`src/rtl/uart_mmio_ctrl.sv`:
```
// uart_mmio_ctrl: MMIO UART controller with TX/RX FIFOs; CTRL register and irq enabled by UART_MMIO_IRQ_EN
module uart_mmio_ctrl #(
  parameter int FIFO_DEPTH = 8
) (
  input  logic        clk,
  input  logic        rst,
  input  logic [1:0]  mem_addr,
  input  logic        mem_wr_en,
  input  logic        mem_rd_en,
  input  logic [15:0] mem_wdata,
  output logic [15:0] mem_rdata,
  output logic [7:0]  tx_data,
  output logic        tx_start,
  input  logic        tx_busy,
  input  logic [7:0]  rx_data,
  input  logic        rx_data_ready,
  output logic        irq
);
  localparam int AW = $clog2(FIFO_DEPTH);
  typedef enum logic [1:0] {IDLE, LOAD, WAIT_BUSY, WAIT_DONE} state_t;
  state_t state_q, state_d;
  logic [7:0] tx_mem_q [FIFO_DEPTH];
  logic [7:0] rx_mem_q [FIFO_DEPTH];
  logic [AW:0] tx_wptr_q, tx_wptr_d, tx_rptr_q, tx_rptr_d;
  logic [AW:0] rx_wptr_q, rx_wptr_d, rx_rptr_q, rx_rptr_d;
  logic tx_ovf_q, tx_ovf_d, rx_ovf_q, rx_ovf_d;
  logic [7:0] tx_data_q, tx_data_d, tx_head, rx_head;
  logic [15:0] rdata_q, rdata_d, rd_val, status, ctrl_rd;
  logic tx_empty, tx_full, rx_empty, rx_full, tx_idle;
  logic data_wr, data_rd, stat_wr, tx_push, tx_pop, rx_push, rx_pop;

  assign tx_empty = tx_wptr_q == tx_rptr_q;
  assign tx_full  = (tx_wptr_q[AW] != tx_rptr_q[AW]) && (tx_wptr_q[AW-1:0] == tx_rptr_q[AW-1:0]);
  assign rx_empty = rx_wptr_q == rx_rptr_q;
  assign rx_full  = (rx_wptr_q[AW] != rx_rptr_q[AW]) && (rx_wptr_q[AW-1:0] == rx_rptr_q[AW-1:0]);
  assign tx_head  = tx_mem_q[tx_rptr_q[AW-1:0]];
  assign rx_head  = rx_mem_q[rx_rptr_q[AW-1:0]];
  assign tx_idle  = tx_empty && state_q == IDLE && !tx_busy;
  assign data_wr  = mem_wr_en && mem_addr == 2'd0;
  assign data_rd  = mem_rd_en && mem_addr == 2'd0;
  assign stat_wr  = mem_wr_en && mem_addr == 2'd1;
  assign tx_pop   = state_q == LOAD;
  assign tx_push  = data_wr && (!tx_full || tx_pop);
  assign rx_pop   = data_rd && !rx_empty;
  assign rx_push  = rx_data_ready && (!rx_full || rx_pop);
  assign status   = {9'd0, rx_ovf_q, tx_ovf_q, tx_idle, rx_full, rx_empty, tx_full, tx_empty};
  assign tx_start = state_q == LOAD;
  assign tx_data  = tx_data_q;
  assign mem_rdata = rdata_q;

  // TX sequencer: hand one byte to uart_tx, then follow its busy handshake
  always_comb begin
    state_d = state_q;
    unique case (state_q)
      IDLE:      state_d = (!tx_empty && !tx_busy) ? LOAD : IDLE;
      LOAD:      state_d = WAIT_BUSY;
      WAIT_BUSY: state_d = tx_busy ? WAIT_DONE : WAIT_BUSY;
      WAIT_DONE: state_d = tx_busy ? WAIT_DONE : IDLE;
      default:   state_d = IDLE;
    endcase
  end

  // FIFO pointers, sticky overflow flags, latched TX byte and registered read data
  always_comb begin
    tx_wptr_d = tx_wptr_q + (AW+1)'(tx_push);
    tx_rptr_d = tx_rptr_q + (AW+1)'(tx_pop);
    rx_wptr_d = rx_wptr_q + (AW+1)'(rx_push);
    rx_rptr_d = rx_rptr_q + (AW+1)'(rx_pop);
    tx_ovf_d  = (tx_ovf_q && !(stat_wr && mem_wdata[5])) || (data_wr && tx_full && !tx_pop);
    rx_ovf_d  = (rx_ovf_q && !(stat_wr && mem_wdata[6])) || (rx_data_ready && rx_full && !rx_pop);
    tx_data_d = state_d == LOAD ? tx_head : tx_data_q;
    rd_val    = mem_addr == 2'd0 ? (rx_empty ? 16'd0 : {1'b1, 7'd0, rx_head}) :
                mem_addr == 2'd1 ? status :
                mem_addr == 2'd2 ? ctrl_rd : 16'd0;
    rdata_d   = mem_rd_en ? rd_val : rdata_q;
  end

  // control state registers
  always_ff @(posedge clk) begin
    if (rst) begin
      state_q   <= IDLE;
      tx_wptr_q <= '0;
      tx_rptr_q <= '0;
      rx_wptr_q <= '0;
      rx_rptr_q <= '0;
      tx_ovf_q  <= 1'b0;
      rx_ovf_q  <= 1'b0;
      tx_data_q <= 8'd0;
      rdata_q   <= 16'd0;
    end else begin
      state_q   <= state_d;
      tx_wptr_q <= tx_wptr_d;
      tx_rptr_q <= tx_rptr_d;
      rx_wptr_q <= rx_wptr_d;
      rx_rptr_q <= rx_rptr_d;
      tx_ovf_q  <= tx_ovf_d;
      rx_ovf_q  <= rx_ovf_d;
      tx_data_q <= tx_data_d;
      rdata_q   <= rdata_d;
    end
  end

  // FIFO storage; contents are meaningless while the pointers say empty
  always_ff @(posedge clk) begin
    if (tx_push) tx_mem_q[tx_wptr_q[AW-1:0]] <= mem_wdata[7:0];
    if (rx_push) rx_mem_q[rx_wptr_q[AW-1:0]] <= rx_data;
  end

`ifdef UART_MMIO_IRQ_EN
  logic [1:0] ctrl_q, ctrl_d;
  logic irq_q, irq_d;
  logic unused_wdata;
  assign unused_wdata = ^{mem_wdata[15:8], mem_wdata[4:2]};
  assign ctrl_rd = {14'd0, ctrl_q};
  assign irq = irq_q;

  // CTRL bit0 enables RX-data interrupt, bit1 enables TX-idle interrupt
  always_comb begin
    ctrl_d = (mem_wr_en && mem_addr == 2'd2) ? mem_wdata[1:0] : ctrl_q;
    irq_d  = (ctrl_q[0] && !rx_empty) || (ctrl_q[1] && tx_idle);
  end

  // CTRL and registered interrupt level
  always_ff @(posedge clk) begin
    if (rst) begin
      ctrl_q <= 2'd0;
      irq_q  <= 1'b0;
    end else begin
      ctrl_q <= ctrl_d;
      irq_q  <= irq_d;
    end
  end
`else
  logic unused_wdata;
  assign unused_wdata = ^{mem_wdata[15:8], mem_wdata[4:0]};
  assign ctrl_rd = 16'd0;
  assign irq = 1'b0;
`endif
endmodule

```
`config.mk`:
```
export PLATFORM = asap7
export DESIGN_NAME = uart_mmio_ctrl
export DESIGN_NICKNAME = d
export VERILOG_FILES = /design/src/rtl/uart_mmio_ctrl.sv
export SDC_FILE = /design/constraint.sdc
export NUM_CORES = 1
export LEC_CHECK = 0
export ABC_CLOCK_PERIOD_IN_PS = 690
export BUFFER_PORTS_ARGS = -buffer_cell BUFx2_ASAP7_75t_R
export CELL_PAD_IN_SITES_DETAIL_PLACEMENT = 1
export CELL_PAD_IN_SITES_GLOBAL_PLACEMENT = 1
export CORE_MARGIN = 2.5
export CORE_UTILIZATION = 52
export CORNER = TC
export DETAILED_ROUTE_END_ITERATION = 6
export GPL_TIMING_DRIVEN = 0
export PLACE_DENSITY_LB_ADDON = 0.1
export SYNTH_ARGS = -nofsm -noshare
export SYNTH_HDL_FRONTEND = slang
export SYNTH_SLANG_ARGS = --single-unit
```
`constraint.sdc`:
```
# times in ps, capacitances in fF
create_clock -name clk -period 690 [get_ports clk]
set_input_delay 0 -clock clk [delete_from_list [all_inputs] [get_ports clk]]
set_output_delay 0 -clock clk [all_outputs]
set_load 0.5 [all_outputs]
```
After elaboration in Yosys (flattened, before gate mapping)
Memories as Yosys holds them, arrays and structs flattened. A register that Yosys moved wholly into a read port is not among the register bits. Index checks and enable logic that the tools add are counted.

Latch bits: 0. Memory bits (writable): 128. Memories: 2. Bits in registers: 36. Logic and storage cells: 71. ROM bits: 0.

Memories: rx_mem_q (words 8, bits a word 8, read ports 1, clocked after memory_dff 1, write ports 1, line 23) `logic [7:0] rx_mem_q [FIFO_DEPTH];`; tx_mem_q (words 8, bits a word 8, read ports 1, clocked after memory_dff 1, write ports 1, line 22) `logic [7:0] tx_mem_q [FIFO_DEPTH];`.

Mux-type cells: 12. Order comparisons: 0. Shifts and indexed selects: 0. Bitwise logic cells: 0. Divide/modulo/power cells: 0. Eq/ne operators: 11. Add/subtract/negate cells: 4. Reduce and logical (&&, ||, !) cells: 34. Multipliers: 0.

Operator list (number): 2-to-1 mux 16 bit (2); logical AND 1 bit (19); adder 4 x 1 -> 4 bit (4); logical NOT 1 bit (9); == test 4 bit (2); case mux 2 bit (4 select lines) (1); 2-to-1 mux 7 bit (1); == test 2 x 1 -> 1 bit, second input constant (3); == test 3 bit (2); 2-to-1 mux 1 bit (6); == test 2 bit, second input constant (2); logical NOT 2 bit (2); logical OR 1 bit (4); 2-to-1 mux 3 bit (1); 2-to-1 mux 2 bit (1); != test 1 bit (2).

Logic depth before layout (Yosys ltp)
Gate-level depths: netlist (run 1).

Depth after elaboration: 7. Depth in mapped cells: 9. Mapped depth without buffers: 5.

Least setup slack after synthesis (run 1)
OpenSTA, ideal clock, no wires.

Path type: register to register. Start: reg rx_rptr_q[0]. End: reg rx_wptr_q[2]. Path slack: 419.9 ps. Arrival time: 249.9 ps. Setup time: 20.2 ps. Cell stages (with the launch flop): 8. Buffers on the path: 3. Cells stage by stage: DFFHQNx1 XNOR2x2 AND4x2 BUFx6f AO21x1 BUFx6f BUFx12f AND3x2.

Longest elaborated chain between the ends: 6. Elaborated cells on any way between the ends: 9.

Ends and longest elaborated chain: start: declaration (line 25) `logic [AW:0] rx_wptr_q, rx_wptr_d, rx_rptr_q, rx_rptr_d;`; start signal: assignment (line 95) `rx_rptr_q <= rx_rptr_d;`; == test 4 bit / == test 3 bit (equally long branches) (line 34, 35); logical NOT 1 bit / logical AND 1 bit (equally long branches) (line 44, 35); logical AND 1 bit / logical NOT 1 bit (equally long branches) (line 44, 45); logical OR 1 bit * (line 45) `assign rx_push = rx_data_ready && (!rx_full || rx_pop);`; logical AND 1 bit * (line 45); adder 4 x 1 -> 4 bit * (line 67) `rx_wptr_d = rx_wptr_q + (AW+1)'(rx_push);`; end signal: assignment (line 94) `rx_wptr_q <= rx_wptr_d;`; end: declaration (line 25).

Mark *: on every way between the ends. The rest lies on a longest branch, timed or not. A chain may end at the register's enable or synchronous reset.

Final worst setup path (run 1)
Start: reg tx_rptr_q[0]. End: mem tx_mem_q[5][1].

Longest elaborated chain between the ends: 7.

Ends and longest elaborated chain: start: declaration (line 24) `logic [AW:0] tx_wptr_q, tx_wptr_d, tx_rptr_q, tx_rptr_d;`; start signal: assignment (line 93) `tx_rptr_q <= tx_rptr_d;`; == test 3 bit (line 33) `assign tx_full = (tx_wptr_q[AW] != tx_rptr_q[AW]) && (tx_wptr_q[AW-1:0] == tx_rptr_q[AW-1:0]);`; logical AND 1 bit (line 33); logical NOT 1 bit (line 43) `assign tx_push = data_wr && (!tx_full || tx_pop);`; logical OR 1 bit (line 43); logical AND 1 bit (line 43); 2-to-1 mux 1 bit (line 105) `if (tx_push) tx_mem_q[tx_wptr_q[AW-1:0]] <= mem_wdata[7:0];`; 2-to-1 mux 1 bit (implied by the code) (line 105); end: declaration (line 22).

No other way between the ends.

==> results of run 1 <==
## worst min-delay path: cells and delay by family
family,cells,cell delay [ps]
buf+inv,4,74
compound gates,1,26
## layout make-up
cell class                 instances  area share (%)
inverter                          91            2.96
tie                                8           0.260
tap                              108            2.34
clock inverter                     7           0.660
sequential                       165            35.7
buffer                            69            5.00
timing repair buffer             139            7.52
multi-input combinational        563            42.0
clock buffer                      24            3.55
## cell families (layout without fill, tap and decap cells)
family	count (synthesis)	after routing	synth area share, %
compound gates	239	239	22.6
xor+xnor	20	20	2.84
buf+inv	160	330	9.29
flops	165	165	41.6
other cells	1	8	0.0379
simple gates	304	304	23.6
## registers in the layout (all words and copies together), names as in the netlist
| signal | count |
|---|---|
| mem_rdata | 9 |
| rx_mem_q | 64 |
| rx_ovf_q | 1 |
| rx_rptr_q | 4 |
| rx_wptr_q | 4 |
| state_q | 2 |
| tx_data | 8 |
| tx_mem_q | 64 |
| tx_ovf_q | 1 |
| tx_rptr_q | 4 |
| tx_wptr_q | 4 |
## layer usage
layer | part of all wire, % | track usage [%] | routed length, um
M2 | 37 | 16.6 | 1010
M3 | 55 | 19.6 | 1520
M4 | 5.2 | 1.87 | 143
M5 | 2.5 | 1.89 | 69
M6 | 0 | 0 | 0
M7 | 0 | 0 | 0
## stage by stage
stage	utilization (%)	instances	power, W
finish	62.3	1174	0.000794
global route	62.3	1174	0.000811
CTS	62.2	1172	0.000792
detailed placement	56.3	1044	0.000526
global placement	56.3	1044	0.000522
floorplan	-	896	0.000502
## power groups by stage
stage | combinational (W) | sequential [W] | clock (W)
after floorplan | 0.000119 | 0.000383 | 0
after global placement | 0.000137 | 0.000386 | 0
after detailed placement | 0.000139 | 0.000386 | 0
after CTS | 0.000153 | 0.000377 | 0.000262
after global routing | 0.000162 | 0.000379 | 0.000271
final | 0.000154 | 0.000377 | 0.000263
## path summary, 6_finish.rpt
kind / slack (ps) / endpoint / start / cells after the start
worst min register to register: 60 / mem_rdata[4]$_SDFFE_PP0P_ / mem_rdata[4]$_SDFFE_PP0P_ / 1
worst max-delay path: 381 / tx_mem_q[5][1]$_DFFE_PP_ / tx_rptr_q[0]$_SDFF_PP0_ / 7
worst min-delay path: 3 / tx_mem_q[7][7]$_DFFE_PP_ / mem_wdata[7] / 5
worst max register to register: 381 / tx_mem_q[5][1]$_DFFE_PP_ / tx_rptr_q[0]$_SDFF_PP0_ / 7
## synthesized netlist by cell type, drive strengths merged, types with 9 or more instances
library cell,instances,area (um^2)
AND2,27,2.42
AND3,22,1.97
AO21,23,2.06
AO32,26,3.03
AO33,9,1.31
BUF,69,6.74
DFFHQN,165,48.1
INV,91,3.99
NAND2,197,17.2
NOR2,10,0.875
OA21,119,12.1
OA211,48,5.60
OAI21,9,1.05
OR3,19,1.66
OR5,11,1.28
XNOR2,11,1.82
XOR2,9,1.46
==> results.yml, run 1 <==
hold_path:
  hold_class: "in2reg"
placed_design:
  dp_slack_ps: 396
  hpwl_mm: 1.99
  place.gp.congestion: 0.589
  dpl-instance-area_um2: 122
  io_buffer_count: 40
pwr:
  intPower_w: 0.000588
  irDropWorstVdd_mv: 2.39
  p_seq_share_pct: 47.4
  clockPowerShare_pct: 33.1
  p_sw_w: 0.000206
  power_density_nw_per_um2: 5890
  p_comb_share_pct: 19.4
  switching_share_pct: 25.9
  cellLeakagePower_nw: 131
floorplanning:
  die_area_um2: 396
  rows: 54
  coreArea_um2: 217
  die_x_um: 19.9
  die_height_um: 19.9
  io_pins: 58
  initial_core_util_pct: 53.4
yosys:
  synth_cell_types: 37
  netlist_area_um2: 116
  synth_ff_type: "DFFHQNx1"
  yosysSeqAreaShare_pct: 41.6
  async_flop_share_pct: 0
  avgSynthCellArea_um2: 0.130
  yosys_warnings: 1
  syn-instance-count: 889
  ys_ff_latch: 165
timing:
  clock.fmax_ghz: 3.23
  finalSetupTns_ps: 0
  worst_clock_skew_ps: 5.94
  hold_viol: 0
  tightest_slew_ps: 81.9
  max_slew_margin_pct: 74.4
  setup_viol: 0
  fin_crit_sh_pct: 44.8
  rsz0062_at_grt: "no"
  fin_hold_ws_ps: 2.51
  slew_viol_final: 0
  period_minus_slack_ps: 309
  worst_slack_ps: 381
finish:
  finalNetCount: 1086
  multiInputGateArea_um2: 56.7
  seqCellArea_um2: 48.1
  final_cell_mix: "NAND2x1 (197), BUFx2 (172), DFFHQNx1 (165)"
  fillers: 1610
  drive_above_1_share_pct: 44.2
  num_antenna_cells: 0
  syn_to_final_growth_pct: 16.7
  final_area_um2: 135
  final_common_cell: "NAND2x1"
clock_tree:
  clock-root-buffer: "BUFx4"
  clkSinkCount: 165
  h-tree-depth: 4
  hold_buffers: 97
  post_cts_resized: 0
  clk-insertion-delay-late_ps: 86
  cts_tree: "done"
  post-cts-setup-buffers: 0
  clkTransAtPathRegs_ps: 18
  cts_buffers: 17
  clockBufferDepth: 2
critical_path:
  cpPeakStageDelay_ps: 72
  path_class: "reg2reg"
  cp_top_family: "buffers and inverters"
  cpMaxStageDelayCell: "DFFHQNx1"
  cp_max_fo: 10
  crit_top_cell: "BUFx3"
  worstSetupEndpointType: "register"
  crit_path_cell_trace: "XNOR2x2 > AND4x2 > AO21x1 > BUFx3 > BUFx3 > OA21x2 > BUFx2"
  worstSetupStartpointType: "register"
  cp.required_ps: 761
  cp.arrival_ps: 380
  cp_num_buf_inv: 3
detailed_routing:
  firstDrtPassIters: 4
  antenna_left: 0
  num_vias: 8247
  drt_iter0_markers: 233
  avgViaCountPerCell: 7.02
  wl_per_cell_um: 2.34
  drcViolationCount: 0
  drt_wl_total_mm: 2.74
global_route:
  grt_pass1_wl_mm: 4.25
  grt_max_degree: 17
  grt_pass1_vias: 8108
  overflow: 0
  grt_use_total_pct: 8.37
run_status:
  outcome: "completed"
job:
  cap_viol_max_count: 0
(Power assumes the default switching activity.)
==> run 2: changes to the inputs <==
--- a/config.mk
+++ b/config.mk
@@ -5,12 +5,13 @@
 export SDC_FILE = /design/constraint.sdc
 export NUM_CORES = 1
 export LEC_CHECK = 0
-export ABC_CLOCK_PERIOD_IN_PS = 690
+export ABC_AREA = 1
+export ABC_CLOCK_PERIOD_IN_PS = 252
 export BUFFER_PORTS_ARGS = -buffer_cell BUFx2_ASAP7_75t_R
 export CELL_PAD_IN_SITES_DETAIL_PLACEMENT = 1
 export CELL_PAD_IN_SITES_GLOBAL_PLACEMENT = 1
 export CORE_MARGIN = 2.5
-export CORE_UTILIZATION = 52
+export CORE_UTILIZATION = 44
 export CORNER = TC
 export DETAILED_ROUTE_END_ITERATION = 6
 export GPL_TIMING_DRIVEN = 0
==> constraint.sdc (replaced) <==
# times in ps, capacitances in fF
create_clock -name clk -period 252 [get_ports clk]
set_input_delay 0 -clock clk [delete_from_list [all_inputs] [get_ports clk]]
set_output_delay 0 -clock clk [all_outputs]
set_load 0.5 [all_outputs]
==> results.yml, run 2 <==
yosys:
  synth_cell_types: 27
  synthXorXnorAreaFrac_pct: 2.01
  yosysSeqAreaShare_pct: 37.1
  synth_area_leader_cell: "DFFHQNx1"
  avgSynthCellArea_um2: 0.126
  async_flop_share_pct: 0
  synth_simple_gate_area_share_pct: 27.5
  synth_area_leaders: "DFFHQNx1 (37%), AO21x1 (14%), NAND3x1 (8.4%)"
  synth_comb_area_leader: "simple AND/OR/NAND/NOR gates"
  ys_ff_latch: 165
  synth_top_area_share_pct: 37.1
  synth_compound_area_share_pct: 25.2
  netlist_area_um2: 130
  syn-instance-count: 1030
  ys_top_cells_by_count: "AO21x1 (211), DFFHQNx1 (165), NAND2x1 (96)"
  synth_ff_type: "DFFHQNx1"
  yosys.area_share.adder_pct: 0
  yosysMostFrequentCell: "AO21x1"
  yosys_warnings: 1
floorplanning:
  io_pins: 58
  die_height_um: 22.2
  rows: 62
  die_x_um: 22.2
  initial_core_util_pct: 45.3
  die_area_um2: 492
  coreArea_um2: 287
clock_tree:
  cts_tree: "done"
  h-tree-depth: 4
  clkSinkCount: 165
  cts_buffers: 17
  clkTransAtPathRegs_ps: 20
  clockBufferDepth: 2
  clock-root-buffer: "BUFx4"
  clk-insertion-delay-late_ps: 88
finish:
  syn_to_final_growth_pct: 24.6
  drive_above_1_share_pct: 35.1
  final_cell_mix: "AO21x1 (210), DFFHQNx1 (163), BUFx2 (148)"
  num_antenna_cells: 0
  finalNetCount: 1263
  final_common_cell: "AO21x1"
critical_path:
  cp.arrival_ps: 373
  cpMaxStageDelayCell: "DFFHQNx1"
  path_class: "reg2reg"
  cp.required_ps: 323
  cp_max_fo: 10
  cp_top_family: "compound AO/OA/AOI/OAI gates"
  crit_path_cell_trace: "XNOR2x2 > INVx2 > NAND3x1 > OAI21x1 > NOR2x2 > BUFx6f > BUFx6f > AO21x1 > NAND2x1"
  cpPeakStageDelay_ps: 60
  worstSetupEndpointType: "register"
  crit_top_cell: "BUFx6f"
  cp_num_buf_inv: 3
  worstSetupStartpointType: "register"
placed_design:
  io_buffer_count: 32
  place.gp.congestion: 0.575
  dp_slack_ps: -75.2
  hpwl_mm: 2.38
timing:
  fin_crit_sh_pct: 120
  worst_slack_ps: -49.3
  clock.fmax_ghz: 3.32
  slew_viol_final: 0
  worst_clock_skew_ps: 6.01
  max_slew_margin_pct: 70.4
  hold_viol: 0
  period_minus_slack_ps: 301
  setup_viol: 146
  tightest_slew_ps: 94.6
  rsz0062_at_grt: "yes"
pwr:
  cellLeakagePower_nw: 168
  switching_share_pct: 27.1
  p_sw_w: 0.000601
  clockPowerShare_pct: 36.1
  power_density_nw_per_um2: 13700
  total_power_w: 0.00222
  intPower_w: 0.00162
  p_seq_share_pct: 43.6
  p_comb_share_pct: 20.3
  irDropWorstVdd_mv: 5.34
global_route:
  grt_use_total_pct: 8.57
  grt_pass1_vias: 9042
  grt_max_degree: 17
  overflow: 0
  grt_pass1_wl_mm: 5.21
detailed_routing:
  num_vias: 9979
  avgViaCountPerCell: 7.29
  wl_per_cell_um: 2.59
  drt_iter0_markers: 162
  antenna_left: 0
  firstDrtPassIters: 5
  drt_wl_total_mm: 3.55
  drcViolationCount: 0
hold_path:
  hold_class: "in2reg"
job:
  cap_viol_max_count: 0
run_status:
  violations: "negative setup slack"
  outcome: "complete, but fails checks"
==> run 2: changes by cell type after synthesis, sizes merged, moves of 21 or more <==
cell	before	now
AND2	27	5
AO21	23	211
NAND2	197	98
OA211	48	0
AO32	26	0
AND3	22	74
BUF	69	90
NOR2	10	93
AOI21	1	28
NAND3	1	68
OA21	119	75
INV	91	69
==> run 2: cells by family after synthesis <==
kind of cell / after synthesis
XOR/XNOR: 16
buffers and inverters: 159
AO/OA/AOI/OAI: 342
flip-flops: 165
AND/OR/NAND/NOR: 347
other: 1
==> run 2: timing repair <==
action | in CTS | in global routing
hold buffers | 74 | 1
endpoints found under the hold margin | 161 | 1
setup buffers | 45 | 16
pin swaps | 53 | 37
gates resized for setup | 104 | 42
endpoints found under the setup margin | 157 | 157
cloned | 9 | 4
==> run 2: metal layers <==
metal | vias up | wire length [um] | GRT usage (%)
M7 | - | 0 | 0
M6 | 0 | 0 | 0
M5 | 0 | 38 | 1.18
M4 | 30 | 278 | 2.03
M3 | 404 | 1590 | 15.7
M2 | 5729 | 1640 | 22.7
M1 | 3816 | - | -
==> run 2: power groups by stage <==
stage / Sequential (W) / Clock (W) / Combinational (W)
global route: 0.000972 / 0.000827 / 0.000473
CTS: 0.000969 / 0.000805 / 0.000439
global placement: 0.000995 / 0 / 0.000383
floorplan: 0.000988 / 0 / 0.000333
detailed placement: 0.000996 / 0 / 0.000386
finish: 0.000968 / 0.000802 / 0.000452
==> run 2: worst min-delay path, delay by kind of cell <==
family,cells,cell delay (ps)
buffers and inverters,4,72
AOI/OAI and AO/OA,1,22
and+or+nand+nor,1,11
==> run 2: final cells by class <==
class	count	area, um^2
fill	2034	125
multi-input combinational	706	74.0
sequential	165	48.1
timing repair buffer	178	15.7
buffer	86	10.1
clock buffer	24	5.37
tap	124	3.62
inverter	69	3.38
clock inverter	8	1.04
tie	8	0.350
==> run 2: path summary, 6_finish.rpt <==
| kind | startpoint | to | slack [ps] | cells after the start |
|---|---|---|---|---|
| setup / recovery | tx_wptr_q[3]$_SDFF_PP0_ | tx_mem_q[6][5]$_DFFE_PP_ | -49 | 9 |
| hold / removal | mem_rd_en | mem_rdata[0]$_SDFFE_PP0P_ | 4 | 6 |
| setup reg to reg | tx_wptr_q[3]$_SDFF_PP0_ | tx_mem_q[6][5]$_DFFE_PP_ | -49 | 9 |
| hold reg to reg | tx_mem_q[7][5]$_DFFE_PP_ | tx_mem_q[7][5]$_DFFE_PP_ | 62 | 2 |
==> run 2: stage by stage <==
stage | TNS [ps] | utilization (%) | instance area [um^2] | hold WS [ps] | instances
finish | -5688 | 56.4 | 162 | 3.55 | 1368
floorplan | -3915 | - | 132 | 9.23 | 1037
global placement | -7901 | 48.2 | 138 | 36.4 | 1193
CTS | -5546 | 55.3 | 159 | 0.763 | 1352
detailed placement | -8157 | 48.2 | 138 | 36.4 | 1193
global route | -7435 | 56.4 | 162 | 1.55 | 1368
==> run 3: changes to the inputs <==
--- a/config.mk
+++ b/config.mk
@@ -6,12 +6,12 @@
 export NUM_CORES = 1
 export LEC_CHECK = 0
 export ABC_AREA = 1
-export ABC_CLOCK_PERIOD_IN_PS = 252
+export ABC_CLOCK_PERIOD_IN_PS = 280
 export BUFFER_PORTS_ARGS = -buffer_cell BUFx2_ASAP7_75t_R
 export CELL_PAD_IN_SITES_DETAIL_PLACEMENT = 1
 export CELL_PAD_IN_SITES_GLOBAL_PLACEMENT = 1
 export CORE_MARGIN = 2.5
-export CORE_UTILIZATION = 44
+export CORE_UTILIZATION = 49
 export CORNER = TC
 export DETAILED_ROUTE_END_ITERATION = 6
 export GPL_TIMING_DRIVEN = 0
==> constraint.sdc (replaced) <==
# times in ps, capacitances in fF
create_clock -name clk -period 280 [get_ports clk]
set_input_delay 0 -clock clk [delete_from_list [all_inputs] [get_ports clk]]
set_output_delay 0 -clock clk [all_outputs]
set_load 0.5 [all_outputs]
==> results.yml, run 3 (synthesis results as in run 2) <==
detailed_routing:
  wl_m4_um: 398
  avgViaCountPerCell: 7.46
  route.m3.wl_mm: 1.61
  firstDrtPassIters: 4
  drcViolationCount: 0
  antenna_left: 0
  drt_iter0_markers: 190
  wl_per_cell_um: 2.65
  wl_m2_mm: 1.52
  drt_wl_total_mm: 3.56
  num_vias: 10025
placed_design:
  io_buffer_count: 32
  hpwl_mm: 2.36
  dpl-instance-area_um2: 138
  place.gp.congestion: 0.567
finish:
  syn_to_final_growth_pct: 23.8
  final_common_cell: "AO21x1"
  final_cell_mix: "AO21x1 (211), DFFHQNx1 (163), BUFx2 (150)"
  final_area_um2: 161
  utilization_pct: 62.3
  finalNetCount: 1245
  num_antenna_cells: 0
  drive_above_1_share_pct: 35.3
floorplanning:
  initial_core_util_pct: 50.3
  rows: 59
  die_x_um: 21.3
  coreArea_um2: 258
  die_height_um: 21.3
  io_pins: 58
  die_area_um2: 453
clock_tree:
  clk-insertion-delay-late_ps: 86
  cts_tree: "done"
  clockBufferDepth: 2
  clkTransAtPathRegs_ps: 19
  h-tree-depth: 4
  cts_buffers: 17
  clkSinkCount: 165
  clock-root-buffer: "BUFx4"
timing:
  worst_clock_skew_ps: 6.26
  max_slew_margin_pct: 68.5
  slew_viol_final: 0
  period_minus_slack_ps: 305
  clock.fmax_ghz: 3.28
  hold_viol: 0
  worst_slack_ps: -24.7
  fin_crit_sh_pct: 109
  finalSetupTns_ps: -1755
  fin_hold_ws_ps: 4.17
  rsz0062_at_grt: "yes"
  setup_viol: 126
  tightest_slew_ps: 101
pwr:
  total_power_w: 0.00191
  power_density_nw_per_um2: 11900
  cellLeakagePower_nw: 162
  irDropWorstVdd_mv: 4.37
global_route:
  grt.m2_usage_pct: 23.5
  grt_use_total_pct: 9.12
  overflow: 0
  grt_max_degree: 17
  groute.layer.m4.usage_pct: 2.51
  m3_usage_pct: 17.1
  grt_pass1_wl_mm: 5.22
  busiest_layer: "M2"
  grt_pass1_vias: 9221
hold_path:
  hold_class: "in2reg"
job:
  cap_viol_max_count: 0
critical_path:
  path_class: "reg2reg"
  cp.required_ps: 352
  rrSetupSlack_ps: -25
  worstSetupEndpointType: "register"
  cp.arrival_ps: 376
  cp_max_fo: 4
  worstSetupStartpointType: "register"
run_status:
  outcome: "complete, but fails checks"
  violations: "negative setup slack"
## run 3: through the flow
stage                     std cells  setup WS (ps)
final                          1343          -24.7
after global routing           1343          -30.3
after CTS                      1330          -22.0
after detailed placement       1187          -48.5
after global placement         1187          -44.5
after floorplan                1037          -13.7
## run 3: routing by layer
layer / part of all wire, % / up-vias
M7: 0 / -
M6: 0 / 0
M5: 0.93 / 0
M4: 11 / 46
M3: 45 / 573
M2: 43 / 5637
M1: - / 3769
## run 3: critical path, stage by stage (launching register included)
cell,delay (ps)
DFFHQNx1,65
XNOR2x2,44
NOR2x1,14
NAND2x1,17
OAI21x1,32
NOR2x2,31
NAND2x2,32
BUFx6f,31
NAND2x2,10
OAI21x1,8
## run 3: cell type report
cell class / instances / area (um^2)
clock inverters: 11 / 1.50
fillers: 1911 / 97.4
multi-input cells: 705 / 75.8
flip-flops and latches: 165 / 48.1
tie cells: 8 / 0.350
repair buffers: 161 / 14.3
plain buffers: 86 / 9.70
clock buffers: 20 / 4.13
inverters: 69 / 3.25
well taps: 118 / 3.44
## run 3: final timing paths
| path | cells past startpoint | end | startpoint |
|---|---|---|---|
| setup / recovery | 9 | rx_mem_q[3][3]$_DFFE_PP_ | rx_wptr_q[3]$_SDFF_PP0_ |
| hold / removal | 5 | tx_mem_q[3][5]$_DFFE_PP_ | mem_wdata[5] |
| setup reg to reg | 9 | rx_mem_q[3][3]$_DFFE_PP_ | rx_wptr_q[3]$_SDFF_PP0_ |
| hold reg to reg | 2 | tx_mem_q[6][2]$_DFFE_PP_ | tx_mem_q[6][2]$_DFFE_PP_ |
## run 3: timing repair
| item | in CTS | in global routing |
|---|---|---|
| setup buffers | 34 | 11 |
| gates cloned | 10 | 6 |
| resized for setup | 85 | 59 |
| hold buffers | 69 | 1 |
| pin swaps | 64 | 53 |
| hold endpoints to repair | 160 | 1 |
| endpoints found under the setup margin | 141 | 151 |
## run 3: report_power, final
part | switching [W] | internal (W) | leakage [nW]
registers | 0.0000442 | 0.000828 | 36.3
logic | 0.000204 | 0.000205 | 118
clock network | 0.000298 | 0.000329 | 7.51
